==> src/rtl/sha256_msg_sched.sv <==
// SHA-256 message schedule: expands one 512-bit block into W[0..63] through a
// 16-word sliding window, one word per valid/ready handshake.
module sha256_msg_sched (
  input  logic         clock,
  input  logic         reset,
  input  logic         start,
  input  logic [511:0] block_in,
  output logic [31:0]  w_out,
  output logic [5:0]   w_index,
  output logic         w_valid,
  input  logic         w_ready,
  output logic         busy,
  output logic         done
);

  typedef enum logic {IDLE, RUN} state_t;

  state_t      state_q, state_d;
  logic [5:0]  t_q, t_d;
  logic [31:0] win_q [16];
  logic [31:0] win_d [16];
  logic        done_q, done_d;
  logic        hs;
  logic [31:0] w_new;

  function automatic logic [31:0] sig0(input logic [31:0] x);
    return {x[6:0], x[31:7]} ^ {x[17:0], x[31:18]} ^ (x >> 3);
  endfunction

  function automatic logic [31:0] sig1(input logic [31:0] x);
    return {x[16:0], x[31:17]} ^ {x[18:0], x[31:19]} ^ (x >> 10);
  endfunction

  always_comb begin
    state_d = state_q;
    t_d     = t_q;
    win_d   = win_q;
    done_d  = 1'b0;
    hs      = (state_q == RUN) && w_ready;
    // window[15] is about to become W[t+16]
    w_new   = sig1(win_q[14]) + win_q[9] + sig0(win_q[1]) + win_q[0];
    case (state_q)
      IDLE: begin
        if (start) begin
          state_d = RUN;
          t_d     = '0;
          for (int i = 0; i < 16; i++) begin
            win_d[i] = block_in[32*(15-i) +: 32];
          end
        end
      end
      RUN: begin
        if (hs) begin
          for (int i = 0; i < 15; i++) begin
            win_d[i] = win_q[i+1];
          end
          win_d[15] = w_new;
          if (t_q == 6'd63) begin
            state_d = IDLE;
            t_d     = '0;
            done_d  = 1'b1;
          end else begin
            t_d = t_q + 6'd1;
          end
        end
      end
      default: state_d = IDLE;
    endcase
  end

  always_ff @(posedge clock or posedge reset) begin
    if (reset) begin
      state_q <= IDLE;
      t_q     <= '0;
      done_q  <= 1'b0;
      for (int i = 0; i < 16; i++) begin
        win_q[i] <= '0;
      end
    end else begin
      state_q <= state_d;
      t_q     <= t_d;
      done_q  <= done_d;
      win_q   <= win_d;
    end
  end

  // t is cleared on leaving RUN, so w_index needs no gating
  assign w_valid = (state_q == RUN);
  assign busy    = (state_q == RUN);
  assign w_out   = (state_q == RUN) ? win_q[0] : 32'd0;
  assign w_index = t_q;
  assign done    = done_q;

endmodule

==> config.mk <==
export PLATFORM = ihp-sg13g2
export DESIGN_NAME = sha256_msg_sched
export DESIGN_NICKNAME = d
export VERILOG_FILES = /design/src/rtl/sha256_msg_sched.sv
export SDC_FILE = /design/constraint.sdc
export NUM_CORES = 2
export LEC_CHECK = 0
export BUFFER_PORTS_ARGS = -buffer_cell sg13g2_buf_2
export CORE_ASPECT_RATIO = 1.2
export CORE_UTILIZATION = 50
export DETAILED_ROUTE_END_ITERATION = 8
export GPL_TIMING_DRIVEN = 0
export PLACE_DENSITY_LB_ADDON = 0.2
export SKIP_CTS_REPAIR_TIMING = 1
export SLEW_MARGIN = 20
export SYNTH_ARGS = -nofsm -noshare
export SYNTH_HDL_FRONTEND = slang
export SYNTH_SLANG_ARGS = --single-unit
==> constraint.sdc <==
create_clock -name clock -period 28.4 [get_ports clock]
set_input_delay 1.42 -clock clock [delete_from_list [all_inputs] [get_ports clock]]
set_output_delay 1.42 -clock clock [all_outputs]
set_load 0.02 [all_outputs]
==> ihp-sg13g2_excerpts/config.mk <==
# Excerpt of ihp-sg13g2/config.mk
# The design's config.mk overrides what is set with ?=.
export DONT_USE_CELLS += \
sg13g2_lgcp_1 \
sg13g2_sighold \
sg13g2_slgcp_1 \
sg13g2_dfrbp_2
export IO_PLACER_V ?= Metal2
export IO_PLACER_H ?= Metal3
export MIN_ROUTING_LAYER    ?= Metal2
export MAX_ROUTING_LAYER    ?= Metal5
==> ihp-sg13g2_excerpts/tech.lef <==
# Excerpt of ihp-sg13g2/lef/sg13g2_tech.lef
LAYER Metal1
  TYPE ROUTING ;
  DIRECTION HORIZONTAL ;
  PITCH 0.42 ;
  WIDTH 0.16 ;
END Metal1
LAYER Metal2
  TYPE ROUTING ;
  DIRECTION VERTICAL ;
  PITCH 0.48 ;
  WIDTH 0.20 ;
END Metal2
LAYER Metal3
  TYPE ROUTING ;
  DIRECTION HORIZONTAL ;
  PITCH 0.42 ;
  WIDTH 0.20 ;
END Metal3
LAYER Metal4
  TYPE ROUTING ;
  DIRECTION VERTICAL ;
  PITCH 0.48 ;
  WIDTH 0.20 ;
END Metal4
LAYER Metal5
  TYPE ROUTING ;
  DIRECTION HORIZONTAL ;
  PITCH 0.42 ;
  WIDTH 0.20 ;
END Metal5
# Excerpt of ihp-sg13g2/lef/sg13g2_stdcell.lef
SITE CoreSite
  CLASS CORE ;
  SIZE 0.48 BY 3.78 ;
END CoreSite
==> ihp-sg13g2_excerpts/setRC.tcl <==
# Excerpt of ihp-sg13g2/setRC.tcl
# Resistance in kohm and capacitance in pF, per um of wire. Final timing uses extracted values instead.
set_layer_rc -layer Metal2 -resistance 2.53519E-03 -capacitance 1.69121E-04
set_layer_rc -layer Metal3 -resistance 1.54329E-03 -capacitance 1.82832E-04
set_layer_rc -layer Metal4 -resistance 6.31424E-04 -capacitance 1.66454E-04
set_layer_rc -layer Metal5 -resistance 6.84051E-04 -capacitance 8.57431E-05
set_wire_rc -signal -resistance 2.07259E-03 -capacitance 1.73072E-04
set_wire_rc -clock -resistance 2.48603E-03 -capacitance 1.44812E-04
==> ihp-sg13g2_excerpts/cells.lib <==
/* Excerpt of the cell library that the flow read, with its values unchanged. It holds, for a
   selection of cell families, the type with the most total area after synthesis. Some cells of the
   worst setup path after layout are included. Delay tables are given for some arcs of that path,
   cut to the rows and columns near its slews and loads. Other cells, attributes and tables are
   omitted. */
/* ihp-sg13g2/lib/sg13g2_stdcell_typ_1p20V_25C.lib */
library (sg13g2_stdcell_typ_1p20V_25C) {
  delay_model : table_lookup;
  capacitive_load_unit (1,pf);
  leakage_power_unit : "1pW";
  time_unit : "1ns";
  voltage_unit : "1V";
  nom_temperature : 25;
  nom_voltage : 1.2;
  operating_conditions (sg13g2_stdcell_typ_1p20V_25C) {
    process : 1;
    temperature : 25;
    voltage : 1.2;
  }
  lu_table_template (TIMING_DELAY_7x7ds1) {
    variable_1 : input_net_transition;
    variable_2 : total_output_net_capacitance;
  }
  cell (sg13g2_a21oi_1) {
    area : 9.072;
    cell_leakage_power : 114.477;
    pin (Y) {
      direction : "output";
      function : "!((A1*A2)+B1)";
    }
    pin (A1) {
      direction : "input";
      capacitance : 0.00301392;
    }
    pin (A2) {
      direction : "input";
      capacitance : 0.00304949;
    }
    pin (B1) {
      direction : "input";
      capacitance : 0.00287829;
    }
  }
  cell (sg13g2_and2_1) {
    area : 9.072;
    pin (X) {
      direction : "output";
      function : "(A*B)";
      timing () {
        related_pin : "A";
        timing_sense : positive_unate;
        timing_type : combinational;
        cell_rise (TIMING_DELAY_7x7ds1) {
          index_1 ("0.174, 0.3294");
          index_2 ("0.0234, 0.039");
          values ( \
            "0.190195, 0.234048", \
            "0.222967, 0.266575" \
          );
        }
      }
    }
    pin (A) {
      direction : "input";
      capacitance : 0.00254256;
    }
    pin (B) {
      direction : "input";
      capacitance : 0.00253612;
    }
  }
  cell (sg13g2_buf_1) {
    area : 7.2576;
    pin (X) {
      direction : "output";
      function : "A";
      timing () {
        related_pin : "A";
        timing_sense : positive_unate;
        timing_type : combinational;
        cell_rise (TIMING_DELAY_7x7ds1) {
          index_1 ("0.0186, 0.0966, 0.174, 0.3294, 0.6408");
          index_2 ("0.001, 0.0234, 0.039, 0.0648, 0.108");
          values ( \
            "0.0497009, 0.115315, 0.158891, 0.230819, 0.350969", \
            "0.0829743, 0.149228, 0.192875, 0.26469, 0.385024", \
            "0.103788, 0.170779, 0.214343, 0.286279, 0.406452", \
            "0.132908, 0.202704, 0.246186, 0.317797, 0.437829", \
            "0.172056, 0.249008, 0.292117, 0.363637, 0.483223" \
          );
        }
      }
    }
    pin (A) {
      direction : "input";
      capacitance : 0.00226339;
    }
  }
  cell (sg13g2_buf_2) {
    area : 9.072;
    pin (X) {
      direction : "output";
      function : "A";
      timing () {
        related_pin : "A";
        timing_sense : positive_unate;
        timing_type : combinational;
        cell_rise (TIMING_DELAY_7x7ds1) {
          index_1 ("0.0966, 0.174");
          index_2 ("0.001, 0.0468");
          values ( \
            "0.0935084, 0.164723", \
            "0.117733, 0.190429" \
          );
        }
      }
    }
    pin (A) {
      direction : "input";
      capacitance : 0.00261926;
    }
  }
  cell (sg13g2_dfrbpq_1) {
    area : 48.9888;
    cell_leakage_power : 510.516;
    pin (Q) {
      direction : "output";
      function : "IQ";
      timing () {
        related_pin : "CLK";
        timing_sense : non_unate;
        timing_type : rising_edge;
        cell_rise (TIMING_DELAY_7x7ds1) {
          index_1 ("0.0186, 0.0966");
          index_2 ("0.001, 0.0234");
          values ( \
            "0.156312, 0.221556", \
            "0.193883, 0.259702" \
          );
        }
      }
    }
    pin (CLK) {
      direction : "input";
      capacitance : 0.00276968;
    }
    pin (D) {
      direction : "input";
      capacitance : 0.00141962;
    }
    pin (RESET_B) {
      direction : "input";
      capacitance : 0.00508666;
    }
    ff (IQ,IQN) {
      clear : "RESET_B'";
      clocked_on : "CLK";
      next_state : "D";
    }
  }
  cell (sg13g2_o21ai_1) {
    area : 9.072;
    cell_leakage_power : 126.64;
    pin (Y) {
      direction : "output";
      function : "!((A1+A2)*B1)";
    }
    pin (A1) {
      direction : "input";
      capacitance : 0.00337155;
    }
    pin (A2) {
      direction : "input";
      capacitance : 0.0033406;
    }
    pin (B1) {
      direction : "input";
      capacitance : 0.00320963;
    }
  }
}
# The excerpt's cells in the synthesized netlist

Cells by type:

| cell type        | count | area (um^2) |
|---|---|---|
| dfrbpq_1         | 520   | 25,474.2 |
| a21oi_1          | 571   | 5,180.1 |
| o21ai_1          | 556   | 5,044.0 |
| and2_1           | 398   | 3,610.7 |
| buf_1            | 351   | 2,547.4 |
| buf_2            | 11    | 99.8 |
| other types (30) | 1,365 | 13,278.9 |
| all cells        | 3,772 | 55,235.1 |

# Cell delays on the worst setup path of the routed design

With extracted wires. A load is pins plus wire; the timer also models wire resistance, so a delay can differ from the table's value at that load.

Kind: register to output
Clock arrival at the launching flip-flop: 0.3438 ns

Arc by arc:

| cell type | pins   | edge in and out | input wire delay (ns) | slew at the input (ns) | fanout | output load (pF) | cell delay (ns) | output arrival (ns) |
|---|---|---|---|---|---|---|---|---|
| dfrbpq_1  | CLK->Q | rise->rise      | 0.0000                | 0.0250                 | 3      | 0.0162           | 0.2036          | 0.5474 |
| buf_1     | A->X   | rise->rise      | 0.0003                | 0.0740                 | 3      | 0.0244           | 0.1419          | 0.6895 |
| buf_1     | A->X   | rise->rise      | 0.0006                | 0.1058                 | 8      | 0.0845           | 0.3206          | 1.0107 |
| buf_1     | A->X   | rise->rise      | 0.0015                | 0.3469                 | 3      | 0.0314           | 0.2272          | 1.2395 |
| buf_1     | A->X   | rise->rise      | 0.0001                | 0.1354                 | 8      | 0.0551           | 0.2470          | 1.4866 |
| buf_1     | A->X   | rise->rise      | 0.0033                | 0.2290                 | 3      | 0.0368           | 0.2187          | 1.7086 |
| buf_1     | A->X   | rise->rise      | 0.0004                | 0.1563                 | 8      | 0.0555           | 0.2542          | 1.9633 |
| buf_1     | A->X   | rise->rise      | 0.0024                | 0.2306                 | 3      | 0.0101           | 0.1420          | 2.1078 |
| buf_1     | A->X   | rise->rise      | 0.0000                | 0.0551                 | 8      | 0.0579           | 0.2261          | 2.3340 |
| and2_1    | A->X   | rise->rise      | 0.0030                | 0.2401                 | 1      | 0.0305           | 0.2236          | 2.5606 |
| buf_2     | A->X   | rise->rise      | 0.0011                | 0.1328                 | 1      | 0.0244           | 0.1415          | 2.7031 |

Data arrival time: 2.7034 ns
Data required time: 26.9800 ns
Setup slack: 24.2766 ns

==> impl_metrics.csv <==
group,metric,value,unit
grt,grt_max_degree,17,
yosys,yosysWarnings,1,
yosys,synth_top_area_share,46.12,%
routing,ant_nets,0,
yosys,synth.avg_cell_area,14.64,sq um
yosys,muxShareOfSynthArea,0.4927,%
grt,grt_pass1_wl,241.9,mm
layout,final_cell_mix,"673 x buf_1, 571 x a21oi_1, 565 x buf_2, 556 x o21ai_1, 555 x nand2_1",
yosys,syn_inst,3772,
grt,grtUsagemetal3,27.70,%
yosys,synth_comb_area_leader,"compound AO/OA/AOI/OAI gates",
layout,area_delta_synth_final,21.30,%
worst_setup_path,worstPathMaxFanout,8,
sta,relSlewSlack,81.00,%
sta,finalClockSkew,20.91,ps
sta,hold_violations,0,
routing,vias,30360,
worst_setup_path,max_stage_delay,320,ps
worst_setup_path,worst_path_most_repeated_cell,"buf_1",
grt,gr-total-overflow,0,
routing,wire_per_inst,36.23,microns
place,routabilityCongestion,0.6151,
hold_path,hp-class,"reg -> reg",
yosys,synth_top_area_cell,"dfrbpq_1",
sta,clock.fmax,0.2425,GHz
worst_setup_path,r2r-end,"win_q[30]",
place,hpwlAfterDp,142.9,mm
floorplanning,core-area,108800,sq um
clock_network,insertion_delay,350,ps
worst_setup_path,worstReg2RegStart,"win_q[56]",
hold_path,hold-path-endpoint,"win_q[246]",
yosys,ys_ff_latch,520,
sta,setup-tns-final,0,ps
grt,metal4_usage,1.005,%
yosys,seq_area_frac_synth,46.12,%
yosys,yosys.area_share.simple,19.81,%
worst_setup_path,critPathArrivalTime,2700,ps
layout,fin_nets,5248,
worst_setup_path,startpoint_type,"flip-flop",
worst_setup_path,r2r_cells,20,
routing,drc_errors,0,
sta,setup_viol,0,
clock_network,cts_tree,"built",
floorplanning,num_rows,95,
worst_setup_path,setup.worst_path.class,"reg -> out",
sta,period_share,14.52,%
yosys,synth-compound-area-share,20.27,%
clock_network,path_clk_slew,20,ps
hold_path,hold_depth,2,
clock_network,clock_path_buffers,3,
floorplanning,tap_cells,0,
routing,drt_first_pass_iters,5,
sta,drv_fanout,1,
grt,grt_use_total,16.20,%
job,drv_cap,0,
sta,slew_violations,0,
yosys,netlist_area,55240,sq um
grt,grt.busiest_layer,"Metal2",
clock_network,cts_buffers,82,
floorplanning,die_y,399.1,microns
grt,antenna_found_initial,0,
floorplanning,initial_utilization,50.78,%
routing,drtIter0Drc,2349,
layout,num_antenna_cells,0,
layout,layout_commonest_cell,"buf_1",
layout,nFillCells,5823,
routing,drt-total-wl,171.9,mm
yosys,synth_nets,4288,
place,io_buffers,554,
clock_network,clockRootBuffer,"buf_16",
sta,period_needed,4124,ps
floorplanning,die_area,135100,sq um
routing,via_per_inst,6.398,
grt,grt_pass1_vias,29750,
layout,drive_above_1_share,14.37,%
yosys,synthXorXnorAreaFrac,7.884,%
sta,rsz0062_at_grt,"no",
worst_setup_path,critPathCaptureType,"output pin",
hold_path,holdCritStartpoint,"win_q[246]",
worst_setup_path,cp_cell_sequence,"buf_1, buf_1, buf_1, buf_1, buf_1, buf_1, buf_1, buf_1, and2_1, buf_2",
worst_setup_path,worstPathRequired,26980,ps
yosys,synth_area_leaders,"dfrbpq_1 46%, a21oi_1 9.4%, o21ai_1 9.1%, nand2_1 7.3%, and2_1 6.5%",
grt,grtUsagemetal2,36.85,%
worst_setup_path,path_delay_family,"buffers and inverters",
clock_network,htree_levels,4,
worst_setup_path,slowest_stage,"buf_1",
yosys,synth_cell_types,36,
worst_setup_path,path_buf_inv,9,
outcome,run_status,"complete, but fails checks",
worst_setup_path,regToRegSetupSlack,25040,ps
floorplanning,die_x,338.4,microns
floorplanning,io_pins,557,
clock_network,cts.sinks,520,
sta,worstMarginPinSlew,476.3,ps
outcome,violations,"max-fanout violations",
-- tightest hold or removal path: stages, from the launching register on --
cell      delay, ps
dfrbpq_1        170
nand2_1          30
o21ai_1          40
-- worst max path at each step --
stage                 start          to  slack (ps)  depth (start not counted)
floorplan             reset        busy       18040                          1
global placement      reset  win_q[383]       14210                          2
detailed placement  w_ready  win_q[509]       24310                         11
CTS                    busy   w_out[29]       24240                         10
global route           busy   w_out[29]       24050                         10
finish                 busy   w_out[29]       24280                         10
-- synthesized netlist by cell type --
library cell and instances:
and3_1 5, and3_2 1, buf_4 6, or4_1 2, and2_1 398, nand4_1 5, or2_1 23, inv_1 35
nand3_1 16, buf_1 351, xnor2_1 243, nor2b_1 153, o21ai_1 556, a22oi_1 19, nor2_1 121, nand2_2 1
buf_2 11, a221oi_1 18, buf_8 3, nand3b_1 1, nor3_2 1, or3_1 7, nor2_2 1, nand2_1 555
nand2b_1 10, a21o_1 34, nor2b_2 1, a21oi_1 571, nor4_2 1, dfrbpq_1 520, nor4_1 4, mux2_1 15
and4_1 3, nor3_1 19, a21oi_2 5, xor2_1 57
-- routing by layer --
layer | vias up | wire [microns] | part of all wire [%]
Metal4 | 42 | 11500 | 6.7
Metal2 | 14060 | 77530 | 45
Metal3 | 1390 | 82220 | 48
Metal5 | - | 659 | 0.38
Metal1 | 14870 | - | -
-- registers in the layout, indices dropped and copies added, names as in the netlist --
signal	flops
w_index	6
done	1
win_q	512
busy	1
-- through the flow --
stage	hold WS, ps	instance area, sq um	utilization [%]	setup slack (ps)	std cells
6_report	278.6	67000	61.60	24280	4745
5_1_grt	291.9	67000	61.60	24050	4745
4_1_cts	281.6	67000	61.60	24240	4745
3_5_place_dp	274.7	62600	57.55	24310	4648
3_3_place_gp	270.7	60260	55.41	14210	4326
2_1_floorplan	261.4	55240	-	18040	3772
-- cell families after synthesis --
group	Yosys count
xor gates and xnor gates	300
DFF	520
and+or+nand+nor	1328
muxes	15
AOI/OAI and AO/OA	1203
buffers and inverters	406
-- layout make-up --
type | instances | area [sq um] | area share, %
Multi-Input combinational cell | 2846 | 26770 | 39.95
Sequential cell | 520 | 25470 | 38.02
Timing Repair Buffer | 876 | 7363 | 10.99
Clock buffer | 97 | 4400 | 6.567
Buffer | 371 | 2805 | 4.187
Inverter | 35 | 190.5 | 0.2844
Power is not shown: default switching activity piles up to over one toggle a cycle in this logic, so the estimate is an artifact.
